[src/rtl/rx_pkg.sv]
// Shared definitions for the lane receiver / de-striper.
//   COM        : alignment/control symbol, never forwarded downstream
//   LOCK_CNT   : consecutive aligned COM sets needed to declare lock
//   ERR_MAX    : consecutive lane-mismatch boundaries that drop lock
//   MODE_*     : lane-mode encodings carried on the S input
//   rx_state_e : receiver state encoding (also exported for debug)
package rx_pkg;

    localparam logic [7:0] COM      = 8'hBC;
    localparam int         LOCK_CNT = 2;
    localparam int         ERR_MAX  = 3;

    localparam logic [1:0] MODE_X1 = 2'b00;
    localparam logic [1:0] MODE_X2 = 2'b01;
    localparam logic [1:0] MODE_X4 = 2'b10;

    typedef enum logic [1:0] {
        HUNT   = 2'd0,
        VERIFY = 2'd1,
        LOCKED = 2'd2
    } rx_state_e;

    // Lanes taking part in a mode; the reserved code behaves as x1.
    function automatic logic [3:0] lane_mask(input logic [1:0] mode);
        case (mode)
            MODE_X1: return 4'b0001;
            MODE_X2: return 4'b0011;
            MODE_X4: return 4'b1111;
            default: return 4'b0001;
        endcase
    endfunction

    // Bytes drained per data set in a mode.
    function automatic logic [2:0] lane_count(input logic [1:0] mode);
        case (mode)
            MODE_X2: return 3'd2;
            MODE_X4: return 3'd4;
            default: return 3'd1;
        endcase
    endfunction

endpackage

[src/rtl/rx_lane.sv]
// One serial lane: MSB-first shift register plus COM detector.
//   clk, reset (async, active low), enb : clock / reset / enable
//   ln     : serial lane input
//   sym    : current 8-bit window including the bit arriving this cycle
//   is_com : sym equals COM
module rx_lane
    import rx_pkg::*;
(
    input  logic       clk,
    input  logic       reset,
    input  logic       enb,
    input  logic       ln,
    output logic [7:0] sym,
    output logic       is_com
);

    // The 8-bit shift register is {hist, ln}: only the seven older bits need
    // storage, since the oldest bit ages out on the very next shift.
    logic [6:0] hist;

    assign sym    = {hist, ln};
    assign is_com = (sym == COM);

    always_ff @(posedge clk or negedge reset) begin
        if (!reset) begin
            hist <= '0;
        end else if (enb) begin
            hist <= sym[6:0];
        end
    end

endmodule

[src/rtl/rx_destripe.sv]
// Receive-side lane de-striper: finds symbol lock on COM across the active
// lanes, then drains each data set as a byte stream in lane order.
//   clk, reset (async, active low), enb (freeze when 0)
//   S          : lane mode, latched when lock is declared
//   L0..L3     : serial lanes, MSB first
//   data/valid : output byte and its qualifier. valid is a pure strobe with
//                no ready: the consumer must take every byte the cycle it is
//                valid; data holds its last value while valid is low.
//   locked     : symbol lock achieved
//   err        : one-cycle pulse on a partial-COM boundary while locked
//   dbg_state  : current FSM state
module rx_destripe
    import rx_pkg::*;
(
    input  logic       clk,
    input  logic       reset,
    input  logic       enb,
    input  logic [1:0] S,
    input  logic       L0,
    input  logic       L1,
    input  logic       L2,
    input  logic       L3,
    output logic [7:0] data,
    output logic       valid,
    output logic       locked,
    output logic       err,
    output rx_state_e  dbg_state
);

    rx_state_e  state, state_n;
    logic [2:0] bit_cnt, bit_cnt_n;
    logic [1:0] lock_cnt, lock_cnt_n;
    logic [1:0] err_cnt, err_cnt_n;
    logic [1:0] mode_q;
    logic       latch_buf, latch_mode, err_n;

    logic [3:0] lane_in;
    logic [7:0] sym [4];
    logic [3:0] is_com;

    logic [7:0] hold [4];
    logic [2:0] drain_rem;
    logic [1:0] drain_idx;

    assign lane_in   = {L3, L2, L1, L0};
    assign dbg_state = state;

    for (genvar i = 0; i < 4; i++) begin : g_lane
        rx_lane u_lane (
            .clk    (clk),
            .reset  (reset),
            .enb    (enb),
            .ln     (lane_in[i]),
            .sym    (sym[i]),
            .is_com (is_com[i])
        );
    end

    // While hunting/verifying the live S picks the lanes; once locked the
    // latched mode is used so S changes have no effect until the next hunt.
    logic [1:0] act_mode;
    logic [3:0] mask;
    logic       all_com, none_com, boundary;

    assign act_mode = (state == LOCKED) ? mode_q : S;
    assign mask     = lane_mask(act_mode);
    assign all_com  = ((is_com & mask) == mask);
    assign none_com = ((is_com & mask) == 4'b0000);
    // bit_cnt==7 is the cycle the eighth bit of a symbol is sampled.
    assign boundary = (bit_cnt == 3'd7);

    always_ff @(posedge clk or negedge reset) begin
        if (!reset) begin
            state    <= HUNT;
            bit_cnt  <= '0;
            lock_cnt <= '0;
            err_cnt  <= '0;
            mode_q   <= MODE_X1;
        end else if (enb) begin
            state    <= state_n;
            bit_cnt  <= bit_cnt_n;
            lock_cnt <= lock_cnt_n;
            err_cnt  <= err_cnt_n;
            if (latch_mode) begin
                mode_q <= S;
            end
        end
    end

    always_comb begin
        state_n    = state;
        bit_cnt_n  = bit_cnt + 3'd1;
        lock_cnt_n = lock_cnt;
        err_cnt_n  = err_cnt;
        latch_buf  = 1'b0;
        latch_mode = 1'b0;
        err_n      = 1'b0;
        case (state)
            HUNT: begin
                // A match marks this cycle as the boundary (count restarts at 0).
                bit_cnt_n  = 3'd0;
                lock_cnt_n = 2'd0;
                err_cnt_n  = 2'd0;
                if (all_com) begin
                    state_n    = VERIFY;
                    lock_cnt_n = 2'd1;
                end
            end
            VERIFY: begin
                if (boundary) begin
                    if (all_com) begin
                        lock_cnt_n = lock_cnt + 2'd1;
                        if (lock_cnt_n == 2'(LOCK_CNT)) begin
                            state_n    = LOCKED;
                            latch_mode = 1'b1;
                        end
                    end else begin
                        state_n    = HUNT;
                        lock_cnt_n = 2'd0;
                    end
                end
            end
            LOCKED: begin
                if (boundary) begin
                    if (all_com) begin
                        err_cnt_n = 2'd0;
                    end else if (none_com) begin
                        err_cnt_n = 2'd0;
                        latch_buf = 1'b1;
                    end else begin
                        err_n = 1'b1;
                        if (err_cnt == 2'(ERR_MAX - 1)) begin
                            state_n   = HUNT;
                            err_cnt_n = 2'd0;
                        end else begin
                            err_cnt_n = err_cnt + 2'd1;
                        end
                    end
                end
            end
            default: state_n = HUNT;
        endcase
    end

    // Output side: the hold buffer is loaded at the boundary and drained one
    // byte per enabled cycle starting on the next edge. A drain (max 4) always
    // ends before the next boundary (8 cycles), so the buffer never overruns.
    always_ff @(posedge clk or negedge reset) begin
        if (!reset) begin
            data      <= 8'h00;
            valid     <= 1'b0;
            locked    <= 1'b0;
            err       <= 1'b0;
            drain_rem <= '0;
            drain_idx <= '0;
            for (int i = 0; i < 4; i++) begin
                hold[i] <= 8'h00;
            end
        end else begin
            valid <= 1'b0;
            err   <= 1'b0;
            if (enb) begin
                err    <= err_n;
                locked <= (state_n == LOCKED);
                if (latch_buf) begin
                    for (int i = 0; i < 4; i++) begin
                        hold[i] <= sym[i];
                    end
                    drain_rem <= lane_count(mode_q);
                    drain_idx <= 2'd0;
                end else if (drain_rem != 3'd0) begin
                    data      <= hold[drain_idx];
                    valid     <= 1'b1;
                    drain_idx <= drain_idx + 2'd1;
                    drain_rem <= drain_rem - 3'd1;
                end
            end
        end
    end

endmodule

[config.mk]
export PLATFORM = ihp-sg13g2
export DESIGN_NAME = rx_destripe
export DESIGN_NICKNAME = d
export VERILOG_FILES = /design/src/rtl/rx_pkg.sv /design/src/rtl/rx_lane.sv /design/src/rtl/rx_destripe.sv
export SDC_FILE = /design/constraint.sdc
export NUM_CORES = 1
export LEC_CHECK = 0
export BUFFER_PORTS_ARGS = -buffer_cell sg13g2_buf_2
export CAP_MARGIN = 5
export CORE_UTILIZATION = 40
export CTS_BUF_LIST = sg13g2_buf_16
export DETAILED_ROUTE_END_ITERATION = 10
export HOLD_SLACK_MARGIN = 0.1
export MAX_ROUTING_LAYER = Metal4
export SKIP_LAST_GASP = 1
export SYNTH_ARGS = -nofsm -noshare
export SYNTH_HDL_FRONTEND = slang
export SYNTH_SLANG_ARGS = --single-unit
[constraint.sdc]
create_clock -name clk -period 2.1 [get_ports clk]
set_input_delay 0.315 -clock clk [delete_from_list [all_inputs] [get_ports clk]]
set_output_delay 0.315 -clock clk [all_outputs]
set_load 0.05 [all_outputs]
# == Word level (Yosys, flattened, before mapping) ==
# Cells that the tools add are included.
# classes
bitwise_logic,3
eq_ne,17
add_sub_neg,5
mux,45
n_reduce_logical,12
n_lt_le_gt_ge,1
# ops
op,n
2-bit two-way mux,17
"8-bit equality test, second input constant",4
1-bit two-way mux,17
8-bit binary-select mux with 2-bit select,1
8-bit two-way mux,2
"2-bit equality test, second input constant",6
3-bit two-way mux,3
3-bit AND reduction,3
2-bit one-hot mux with 2 select lines,2
4-bit one-hot mux with 2 select lines,1
"2-bit by 1-bit adder with 2-bit output, second input constant",3
"2-bit by 1-bit equality test with 1-bit output, second input constant",3
2-bit one-hot mux with 3 select lines,1
3-bit one-hot mux with 2 select lines,1
2-bit AND reduction,3
2-bit nonzero test,3
4-bit bitwise AND,1
4-bit equality test,1
4-bit zero test,1
"2-bit inequality test, second input constant",2
"3-bit by 1-bit adder with 3-bit output, second input constant",1
"3-bit equality test, second input constant",1
"3-bit greater-or-equal comparator, second input constant",1
2-bit inverter with 3-bit output,1
4 further kinds,4
# totals
word_cells,102
reg_bits,87
inputBits,9

# == Longest topological paths before layout ==
# Gate-level depths: netlist of run 1.
# depth
ltp_word,12
ltp_mapped,9

# == By module ==
# From an unflattened synthesis of run 1, not the netlist that was laid out.
# hier_totals
hier_cells,292
hier_area_um2,7212.2
# modules_own_cells
module,instances,area_per_inst_um2,cells_per_inst
rx_destripe,1,4991.3,208
rx_lane,4,555.2,21

# == Worst setup path after synthesis of run 1 ==
# Ideal clock, no wire load.
# synth_timing
kind,flip-flop to flip-flop
start,reg state[1] (netlist: dbg_state[1])
end,reg hold[14] (netlist name)
arrival_time_ns,1.444
path_buffers,3
t_required_ns,1.978
setup_time_ns,0.122
path_stages_with_launch,9
period_less_slack_ns,1.565
setup_slack_ns,0.535
cell_sequence,dfrbpq_1 > buf_2 > nand2b_2 > buf_8 > mux2_2 > a221oi_1 > nor3_2 > buf_8 > mux2_1
# synth_between
elab_chain_cells,11
word_cells_on_any_way,13
cone_classes,eq/ne (4); mux (6); bitwise (1); reduce/logical (2)
# synth_rtl
item,line,rtl
"start, declared",rx_destripe.sv:30,"rx_state_e state, state_n;"
"start signal, assigned",rx_destripe.sv:80,state <= state_n;
2-bit equality test (*),"rx_destripe.sv:65, rx_destripe.sv:98",
2-bit two-way mux,rx_destripe.sv:65,assign act_mode = (state == LOCKED) ? mode_q : S;
2-bit equality test / 2-bit by 1-bit equality test with 1-bit output (equally long branches),rx_pkg.sv:25,case (mode)
4-bit one-hot mux with 2 select lines,rx_pkg.sv:25,
4-bit bitwise AND,"rx_destripe.sv:67, rx_destripe.sv:68",
4-bit zero test,rx_destripe.sv:68,assign none_com = ((is_com & mask) == 4'b0000);
1-bit two-way mux,rx_destripe.sv:127,end else if (none_com) begin
1-bit two-way mux,rx_destripe.sv:125,if (all_com) begin
1-bit two-way mux,rx_destripe.sv:124,if (boundary) begin
1-bit two-way mux (*),rx_destripe.sv:98,case (state)
2-bit AND reduction (no line) (*),-,
"end signal, assigned by index",rx_destripe.sv:167,hold[i] <= sym[i];
"end, declared",rx_destripe.sv:41,logic [7:0] hold [4];
# Mark *: on every way between the ends. The rest lies on a longest branch, timed or not.
# A chain may end at the register's enable or synchronous reset.

# == Final worst setup path of run 1 ==
# layout_timing
start,reg g_lane[0].u_lane.hist[2]
end,reg hold[13] (netlist name)
# layout_between
elab_chain_cells,8
word_cells_on_any_way,9
cone_classes,eq/ne (2); mux (4); bitwise (1); reduce/logical (2)
# layout_rtl
item,line,rtl
"start, declared",rx_lane.sv:19,logic [6:0] hist;
"start signal, assigned",rx_lane.sv:28,hist <= sym[6:0];
8-bit equality test (*),rx_lane.sv:22,assign is_com = (sym == COM);
4-bit bitwise AND (*),"rx_destripe.sv:67, rx_destripe.sv:68",
4-bit zero test,rx_destripe.sv:68,
1-bit two-way mux,rx_destripe.sv:127,
1-bit two-way mux (*),rx_destripe.sv:125,
1-bit two-way mux (*),rx_destripe.sv:124,
1-bit two-way mux (*),rx_destripe.sv:98,
2-bit AND reduction (no line) (*),-,
# Marks and branches as above.

==> results.py, run 1 <==
metrics = {
    "global_routing": {
        "grt_max_degree": 17,
        "grt_util_metal4_pct": 0,
        "gr-usage-metal2_pct": 13.71,
        "grt-busiest-layer": "Metal2",
        "grt_pass1_wl_mm": 17.43,
        "grt_overflow": 0,
        "grt_pass1_vias": 2652,
        "grt_usage_pct": 7.640,
        "antenna_found_initial": 0,
        "use_metal3_pct": 8.844,
    },
    "synthesis": {
        "seq_area_frac_synth_pct": 58.21,
        "synthFlopType": "dfrbpq_1",
        "synth_area_um2": 7238,
        "synthCells": 304,
        "synthDistinctLibCells": 36,
        "avgSynthCellArea_um2": 23.81,
        "syn-num-nets": 313,
        "ys_warn_count": 1,
        "ys_seq_elements": 86,
    },
    "cts": {
        "clock_latency_ns": 0.21,
        "clock_sink_count": 86,
        "cts_buffer_depth": 2,
        "htreeDepth": 4,
        "cts_buffers": 17,
        "hold_buffers": 0,
        "root_buffer": "buf_16",
        "postCtsSetupBuffers": 0,
        "path_clk_slew_ns": 0.03,
        "cts_tree": "built",
        "cts_resized": 0,
    },
    "power": {
        "p_sw_mw": 1.142,
        "p_leak_nw": 647.7,
        "p_comb_share_pct": 15.7,
        "power.density_nw_per_um2": 700.0,
        "ir_drop_mv": 7.239,
        "intPower_mw": 4.678,
        "seqPwrFrac_pct": 55.2,
        "switching_share_pct": 19.62,
        "p_total_mw": 5.821,
        "clkPwrFrac_pct": 29.1,
    },
    "timing": {
        "drv_slew": 0,
        "tns_ns": 0,
        "final.setup_skew_ns": 0.008023,
        "setup_viol": 0,
        "worst_slack_ns": 0.4349,
        "fin_hold_ws_ns": 0.3002,
        "drv_fanout": 1,
        "final_hold_viol_count": 0,
        "slew-limit-headroom_pct": 86.81,
        "rsz0062_at_grt": "false",
        "min_period_ns": 1.665,
        "worst_pin_slew_ns": 0.3307,
        "min_period_over_period_pct": 79.29,
        "max_clock_freq_mhz": 600.5,
    },
    "cells_and_area": {
        "syn_to_final_growth_pct": 14.89,
        "final_cells": 373,
        "nFillCells": 977,
        "layout.nets": 374,
        "drive_above_1_share_pct": 12.87,
        "design_area_um2": 8315,
        "multi_input_area_um2": 2798,
        "layout.area.seq_um2": 4213,
        "fin_util_pct": 46.93,
        "n_antenna_cell": 0,
    },
    "critical_path": {
        "crit_required_ns": 2.19,
        "path_max_fanout": 8,
        "crit_type": "reg2reg",
        "cp-end-kind": "flip-flop",
        "crit_path_start_kind": "flip-flop",
        "arrival_ns": 1.76,
    },
    "placed_design": {
        "post-dp-hpwl_mm": 8.276,
        "globalplace.congestion": 0.5605,
        "portBuffers": 21,
        "placed_cell_area_um2": 7490,
        "place_ws_ns": 0.3781,
        "placed_cells": 346,
    },
    "route": {
        "first_pass_iters": 4,
        "antenna_left": 0,
        "vias_per_cell": 6.635,
        "vias": 2475,
        "wl_per_cell_um": 29.21,
        "drt-total-wl_mm": 10.90,
        "remaining_drc_errors": 0,
        "drtIter0Drc": 110,
    },
    "floorplan": {
        "initial_utilization_pct": 40.85,
        "die-area_um2": 28740,
        "std_cell_rows": 35,
        "taps": 0,
        "num_io_pins": 22,
        "die_w_um": 169.5,
        "die_h_um": 169.5,
        "core_area_um2": 17720,
    },
    "worst_hold_path": {
        "hold_path.class": "reg2reg",
    },
    "status": {
        "violations": "fanout limit",
        "status": "complete, but fails checks",
    },
    "job": {
        "max-cap-violations": 0,
    },
}
==> cells in the final DEF (no fill, tap or decap), types with 8 or more instances in the layout <==
cell type and n:
dfrbpq_1 86, mux2_1 71, buf_1 34, buf_2 23
buf_16 17, nand2b_1 15, nand2_1 13, inv_1 13
o21ai_1 13, nor2_1 11, a21oi_1 8, mux4_1 8
==> final timing paths <==
path | start | slack [ns] | to | cells after the start
max | g_lane[0].u_lane.hist[2] | 0.43 | hold[13] | 8
min | bit_cnt[2] | 0.30 | bit_cnt[2] | 2
max reg2reg | g_lane[0].u_lane.hist[2] | 0.43 | hold[13] | 8
min reg2reg | bit_cnt[2] | 0.30 | bit_cnt[2] | 2
max in group asynchronous | reset | 1.15 | data[1] | 4
min in group asynchronous | reset | 0.34 | drain_rem[2] | 1
==> power by group through the flow <==
| stage | Clock, mW | Combinational [mW] | Sequential [mW] |
|---|---|---|---|
| detailed placement | 0 | 0.912 | 3.24 |
| CTS | 1.72 | 0.918 | 3.22 |
| finish | 1.70 | 0.913 | 3.21 |
| floorplan | 0 | 0.673 | 3.21 |
| global placement | 0 | 0.903 | 3.23 |
| global route | 1.78 | 0.982 | 3.27 |
==> registers in the layout, summed over array words and instances, names as in the netlist <==
register	flops
drain_rem	3
bit_cnt	3
lock_cnt	2
dbg_state	2
valid	1
g_lane.u_lane.hist	28
drain_idx	2
hold	32
mode_q	2
err_cnt	2
data	8
err	1
==> per-layer routing <==
| layer | wire length (µm) | part of all wire [%] | vias up |
|---|---|---|---|
| Metal1 | - | - | 1310 |
| Metal2 | 5900 | 54 | 1131 |
| Metal3 | 4905 | 45 | 34 |
| Metal4 | 92 | 0.84 | 0 |
| Metal5 | 0 | 0 | - |
==> layout make-up <==
class                   instances  area share, %
clock buffers                  17          9.273
clock inverters                10         0.6546
inverters                       4         0.2837
multi-input cells             199          33.65
flip-flops and latches         86          50.67
repair buffers                 57          5.477
==> critical path, cell delays in order, from the launching register on <==
cell and delay (ns):
dfrbpq_1 0.22, nand4_1 0.14, nor4_1 0.31, buf_1 0.19, or3_1 0.13, nor3_2 0.06, buf_2 0.14, buf_1 0.18
mux2_1 0.17
==> synth_stat cells (5+ instances only) <==
cell,n,area share [%]
nand2_1,13,1.3
buf_8,5,1.6
buf_1,6,0.60
dfrbpq_1,86,58
mux4_1,8,4.2
a21oi_1,8,1.0
o21ai_1,13,1.6
nor4_1,6,0.90
nor2_1,11,1.1
mux2_1,71,18
nand2b_1,15,1.9
nor2b_1,6,0.75
and2_1,6,0.75
==> kinds of logic after synthesis <==
family,synth area share (%)
flops,58.21
mux,22.29
buf+inv,3.134
xor+xnor,0.4011
compound gates,4.586
simple gates,11.38
No activity file was read; power rests on OpenSTA's default activity.
==> run 2, diff against run 1 <==
- clock period: 2.1 -> 1.68 ns (I/O delays scaled with it)
==> run 2 against run 1 <==
Against the previous run:
- the flow still finishes with violations (fanout limit)
- wire length rose by 1.3%
- critical endpoint is now data[1]
- sequential cell count did not move
- sequential share of layout area fell by 0.099 points
- largest power group unchanged
- via count rose by 1.5%
- clock skew rose by 0.0025 ns
- count of clock-buffer cells in the layout did not move
- utilization rose by 0.092 points
- power rose by 25%
- maximum frequency rose by 6.1%
==> results.py, run 2 (synthesized netlist as in run 1, its figures left out) <==
metrics = {
    "status": {
        "status": "complete, but fails checks",
        "violations": "fanout limit",
    },
    "placed_design": {
        "place_ws_ns": 0.06838,
        "portBuffers": 21,
        "post-dp-hpwl_mm": 8.115,
        "placed_cells": 347,
        "placed_cell_area_um2": 7497,
        "globalplace.congestion": 0.5621,
    },
    "floorplan": {
        "taps": 0,
        "num_io_pins": 22,
        "initial_utilization_pct": 40.85,
        "std_cell_rows": 35,
        "die_w_um": 169.5,
        "core_area_um2": 17720,
        "die_h_um": 169.5,
        "die-area_um2": 28740,
    },
    "timing": {
        "tns_ns": 0,
        "rsz0062_at_grt": "false",
        "final.setup_skew_ns": 0.01055,
        "drv_fanout": 1,
        "min_period_ns": 1.570,
        "max_clock_freq_mhz": 637.0,
        "min_period_over_period_pct": 93.44,
        "setup_viol": 0,
        "final_hold_viol_count": 0,
        "worst_pin_slew_ns": 0.3262,
        "worst_slack_ns": 0.1102,
        "drv_slew": 0,
        "slew-limit-headroom_pct": 86.99,
    },
    "critical_path": {
        "arrival_ns": 1.67,
        "cp-end-kind": "flip-flop",
        "crit_type": "reg2reg",
        "r2r_cells": 8,
        "r2r_setup_slack_ns": 0.11,
        "slowest_stage": "nand4_1",
        "crit_path_frequent_cell": "buf_2",
        "crit_required_ns": 1.78,
        "critPathLaunch": "g_lane[3].u_lane.hist[6]",
        "endpoint": "data[1]",
        "crit_path_start_kind": "flip-flop",
        "cp_cell_sequence": "nor2b_1, nand4_1, a221oi_1, buf_2, nor4_2, nor2_2, buf_2, mux2_1",
        "path_max_fanout": 7,
        "reg2reg_from": "g_lane[3].u_lane.hist[6]",
        "rr_endpoint": "data[1]",
        "critPathMaxStageDelay_ns": 0.26,
    },
    "route": {
        "vias": 2511,
        "wirelength_metal2_mm": 6.063,
        "antenna_left": 0,
        "drt-total-wl_mm": 11.04,
        "drtIter0Drc": 187,
        "vias_per_cell": 6.696,
        "wl_metal3_mm": 4.898,
        "remaining_drc_errors": 0,
        "route.metal4.wl_um": 77,
        "first_pass_iters": 4,
        "wl_per_cell_um": 29.44,
    },
    "cts": {
        "postCtsSetupBuffers": 0,
        "htreeDepth": 4,
        "cts_resized": 0,
        "root_buffer": "buf_16",
        "hold_buffers": 0,
        "cts_buffers": 17,
        "path_clk_slew_ns": 0.02,
        "cts_tree": "built",
        "clock_latency_ns": 0.22,
        "clock_sink_count": 86,
        "cts_buffer_depth": 2,
    },
    "cells_and_area": {
        "drive_above_1_share_pct": 13.07,
        "syn_to_final_growth_pct": 15.12,
        "design_area_um2": 8332,
        "layout_commonest_cell": "dfrbpq_1",
        "multi_input_area_um2": 2798,
        "regMostFlops": "hold",
        "n_antenna_cell": 0,
        "layout_common_cells": "dfrbpq_1 (86), mux2_1 (71), buf_1 (35)",
        "reg_top3": "hold (32), g_lane.u_lane.hist (28), data (8)",
        "nFillCells": 981,
        "layout.area.seq_um2": 4213,
        "final_cells": 375,
        "layout.nets": 376,
        "largest_reg_flops": 32,
    },
    "power": {
        "ir_drop_mv": 5.993,
        "switching_share_pct": 19.67,
        "p_leak_nw": 647.6,
        "p_sw_mw": 1.432,
        "clkPwrFrac_pct": 29.2,
        "power.density_nw_per_um2": 873.9,
        "p_total_mw": 7.281,
        "seqPwrFrac_pct": 55.5,
        "p_comb_share_pct": 15.4,
        "intPower_mw": 5.848,
    },
    "job": {
        "max-cap-violations": 0,
    },
    "global_routing": {
        "grt_max_degree": 17,
        "grt_usage_pct": 7.679,
        "grt_pass1_vias": 2642,
        "antenna_found_initial": 0,
        "grt_overflow": 0,
        "grt_pass1_wl_mm": 17.68,
    },
    "worst_hold_path": {
        "hold_path.class": "in2reg",
        "hp-start": "L3",
    },
}
==> run 2: worst min path at each step <==
stage	slack, ns	end	depth (start not counted)
2_1_floorplan	0.28	bit_cnt[2]	2
3_3_place_gp	0.29	bit_cnt[2]	2
3_5_place_dp	0.29	bit_cnt[2]	2
6_report	0.25	hold[0]	2
4_1_cts	0.23	hold[8]	2
5_1_grt	0.22	hold[0]	2
==> run 2: per-stage QoR <==
stage | util (%) | hold WS (ns)
finish | 47.03 | 0.2494
global route | 47.03 | 0.2211
CTS | 46.97 | 0.2296
detailed placement | 42.31 | 0.2916
global placement | 42.31 | 0.2880
floorplan | - | 0.2775
==> run 2: worst max-delay path: cells and delay by family (launching register included) <==
kind	cells	cell delay, ns
AOI/OAI and AO/OA	1	0.18
muxes	1	0.17
DFF	1	0.21
buffers and inverters	2	0.28
and+or+nand+nor	4	0.61
==> run 2: layer usage <==
| metal | part of all wire (%) | vias to the layer above | GRT usage, % |
|---|---|---|---|
| Metal3 | 44 | 22 | 8.673 |
| Metal5 | 0 | - | - |
| Metal2 | 55 | 1171 | 14.06 |
| Metal1 | - | 1318 | - |
| Metal4 | 0.70 | 0 | 0 |
==> run 2: cell type report <==
type                            instances  share of cell area (%)
Inverter                                4                  0.2831
Sequential cell                        86                   50.57
Multi-Input combinational cell        199                   33.58
Clock inverter                         10                  0.6533
Timing Repair Buffer                   59                   5.662
Clock buffer                           17                   9.255
==> run 2: power groups by stage <==
stage               registers, mW  clock network (mW)  logic (mW)
floorplan                    4.01                   0       0.841
global placement             4.07                   0        1.10
detailed placement           4.08                   0        1.12
CTS                          4.06                2.15        1.12
global route                 4.12                2.23        1.20
finish                       4.04                2.12        1.12
==> run 3, diff against run 2 <==
- ABC_AREA: not set -> 1
==> run 3 against run 2 <==
Against the previous run:
- the run still ends with fanout limit unresolved
- sequential power fell by 20%
- clock skew fell by 0.0035 ns
- maximum frequency rose by 4.9%
- die area rose by 0.73%
- worst setup slack improved by 0.074 ns
- count of clock-buffer cells in the layout did not move
- critical path depth rose by 4
- clock power barely moved
- non-clock buffer count rose by 9
- wire length rose by 2.4%
- via count rose by 23%
- critical path type unchanged
==> results.py, run 3 <==
metrics = {
    "power": {
        "p_sw_mw": 1.443,
        "switching_share_pct": 22.59,
        "intPower_mw": 4.943,
        "p_leak_nw": 631.5,
        "p_total_mw": 6.386,
        "clkPwrFrac_pct": 33.3,
        "ir_drop_mv": 6.343,
        "p_comb_share_pct": 15.9,
        "seqPwrFrac_pct": 50.8,
        "power.density_nw_per_um2": 753.9,
    },
    "timing": {
        "min_period_over_period_pct": 89.07,
        "worst_pin_slew_ns": 0.2287,
        "slew-limit-headroom_pct": 90.88,
        "rsz0062_at_grt": "false",
        "final_hold_viol_count": 0,
        "tns_ns": 0,
        "drv_fanout": 1,
        "setup_viol": 0,
        "final.setup_skew_ns": 0.007060,
        "max_clock_freq_mhz": 668.3,
        "drv_slew": 0,
        "min_period_ns": 1.496,
    },
    "cells_and_area": {
        "final_cells": 545,
        "layout_common_cells": "nand2_1 (115), o21ai_1 (100), dfrbpq_1 (86)",
        "largest_reg_flops": 32,
        "regMostFlops": "hold",
        "syn_to_final_growth_pct": 15.97,
        "layout_commonest_cell": "nand2_1",
        "drive_above_1_share_pct": 9.908,
        "layout.nets": 546,
        "n_antenna_cell": 0,
        "reg_top3": "hold (32), g_lane.u_lane.hist (28), data (8)",
        "fin_util_pct": 47.64,
    },
    "synthesis": {
        "syn-num-nets": 480,
        "ys_seq_elements": 86,
        "ys_warn_count": 1,
        "synth_area_leader_cell": "dfrbpq_1",
        "synthFlopType": "dfrbpq_1",
        "synthTopCellsByArea": "dfrbpq_1 (58%), o21ai_1 (12%), nand2_1 (12%), inv_1 (4.6%), nor2_1 (3.1%)",
        "netlist.area_leader.share_pct": 57.68,
        "post-synth-top-count-cell": "nand2_1",
        "synth_area_um2": 7305,
        "synthTopCellsByCount": "nand2_1 (116), o21ai_1 (100), dfrbpq_1 (86)",
        "synthCells": 471,
        "seq_area_frac_synth_pct": 57.68,
        "synthDistinctLibCells": 25,
        "avgSynthCellArea_um2": 15.51,
    },
    "critical_path": {
        "critPathLaunch": "dbg_state[0]",
        "path_max_fanout": 8,
        "critPathBufInv": 3,
        "crit_type": "reg2reg",
        "crit_path_frequent_cell": "nand2_2",
        "r2r_cells": 12,
        "crit_path_start_kind": "flip-flop",
        "worstSetupPathDepth": 12,
        "rr_endpoint": "hold[15]",
        "critPathMaxStageDelay_ns": 0.23,
        "arrival_ns": 1.58,
        "cp_cell_sequence": "inv_8, nand2_2, nand2_1, o21ai_1, xnor2_1, nand2_2, nand2_1, nor2b_2, nand2_2, buf_2, buf_1, o21ai_1",
        "crit_required_ns": 1.76,
        "reg2reg_from": "dbg_state[0]",
        "cp-end-kind": "flip-flop",
        "slowest_stage": "dfrbpq_1",
        "endpoint": "hold[15]",
        "r2r_setup_slack_ns": 0.18,
        "cp_top_family": "simple AND/OR/NAND/NOR gates",
    },
    "global_routing": {
        "grt_max_degree": 17,
        "grt_overflow": 0,
        "grt_usage_pct": 8.042,
        "grt_pass1_wl_mm": 19.20,
        "antenna_found_initial": 0,
        "grt_pass1_vias": 3290,
    },
    "cts": {
        "root_buffer": "buf_16",
        "cts_buffer_depth": 2,
        "htreeDepth": 4,
        "cts_tree": "built",
        "cts_buffers": 17,
        "path_clk_slew_ns": 0.02,
        "hold_buffers": 0,
        "clock_sink_count": 86,
        "clock_latency_ns": 0.22,
    },
    "placed_design": {
        "post-dp-hpwl_mm": 8.644,
        "globalplace.congestion": 0.5439,
        "placed_cells": 518,
        "portBuffers": 21,
    },
    "route": {
        "vias_per_cell": 5.662,
        "wl_per_cell_um": 20.73,
        "drtIter0Drc": 174,
        "vias": 3086,
        "drt-total-wl_mm": 11.30,
        "antenna_left": 0,
        "first_pass_iters": 4,
        "remaining_drc_errors": 0,
    },
    "floorplan": {
        "taps": 0,
        "std_cell_rows": 35,
        "num_io_pins": 22,
        "core_area_um2": 17780,
        "initial_utilization_pct": 41.08,
        "die-area_um2": 28950,
        "die_w_um": 170.1,
        "die_h_um": 170.1,
    },
    "worst_hold_path": {
        "hold_path.class": "in2reg",
    },
    "job": {
        "max-cap-violations": 0,
    },
    "status": {
        "status": "complete, but fails checks",
        "violations": "fanout limit",
    },
}
==> run 3: worst min path at each step <==
stage / start / to / slack, ns / cells past startpoint
after global placement: g_lane[3].u_lane.hist[5] / g_lane[3].u_lane.hist[6] / 0.27 / 2
after global routing: L3 / g_lane[3].u_lane.hist[0] / 0.20 / 3
after CTS: S[1] / mode_q[1] / 0.21 / 3
after detailed placement: g_lane[0].u_lane.hist[2] / g_lane[0].u_lane.hist[3] / 0.27 / 2
after floorplan: g_lane[2].u_lane.hist[0] / g_lane[2].u_lane.hist[1] / 0.26 / 2
final: L2 / g_lane[2].u_lane.hist[0] / 0.21 / 3
==> run 3: power by group through the flow <==
stage | clock network, mW | logic (mW) | registers, mW
3_5_place_dp | 0 | 1.01 | 3.27
2_1_floorplan | 0 | 0.592 | 3.39
5_1_grt | 2.23 | 1.15 | 3.27
3_3_place_gp | 0 | 0.999 | 3.26
6_report | 2.12 | 1.02 | 3.24
4_1_cts | 2.16 | 1.02 | 3.25
==> run 3: tightest hold or removal path, stage by stage <==
cell and delay [ns]:
buf_2 0.06, nand2_1 0.03, o21ai_1 0.04
==> run 3: layout make-up <==
| class | count | area [µm²] |
|---|---|---|
| Sequential cell | 86 | 4213 |
| Inverter | 63 | 355.6 |
| Timing Repair Buffer | 68 | 540.7 |
| Clock inverter | 10 | 54.43 |
| Clock buffer | 17 | 771.1 |
| Multi-Input combinational cell | 301 | 2537 |
| Fill cell | 1041 | 9310 |
==> run 3: kinds of logic (layout without fill, tap and decap cells) <==
kind of cell / Yosys count / in the layout / synth area share (%)
AO/OA/AOI/OAI: 120 / 120 / 15.03
AND/OR/NAND/NOR: 176 / 176 / 18.55
flip-flops: 86 / 86 / 57.68
multiplexers: 1 / 1 / 0.2484
buffers and inverters: 84 / 158 / 7.700
XOR/XNOR: 4 / 4 / 0.7948
==> run 3: per-layer routing <==
layer	wire [µm]	part of all wire (%)	vias to the layer above	track usage, %
Metal1	-	-	1713	-
Metal2	6117	54	1351	14.44
Metal3	5019	44	22	9.209
Metal4	162	1.4	0	0.1261
Metal5	0	0	-	-
==> run 3: timing repair <==
| item | in CTS | in global routing |
|---|---|---|
| resized for setup | 0 | 2 |
| setup endpoints to repair | 0 | 21 |
| setup buffers | 0 | 0 |
| hold endpoints to repair | 0 | 0 |
==> run 3: stage by stage <==
step                hold WS, ns  area, µm²  setup slack, ns
floorplan                0.2625       7305           0.1537
global placement         0.2683       7639           0.1011
detailed placement       0.2747       7639          0.03118
CTS                      0.2054       8464          0.05210
global route             0.1964       8471          0.03753
finish                   0.2130       8471           0.1837
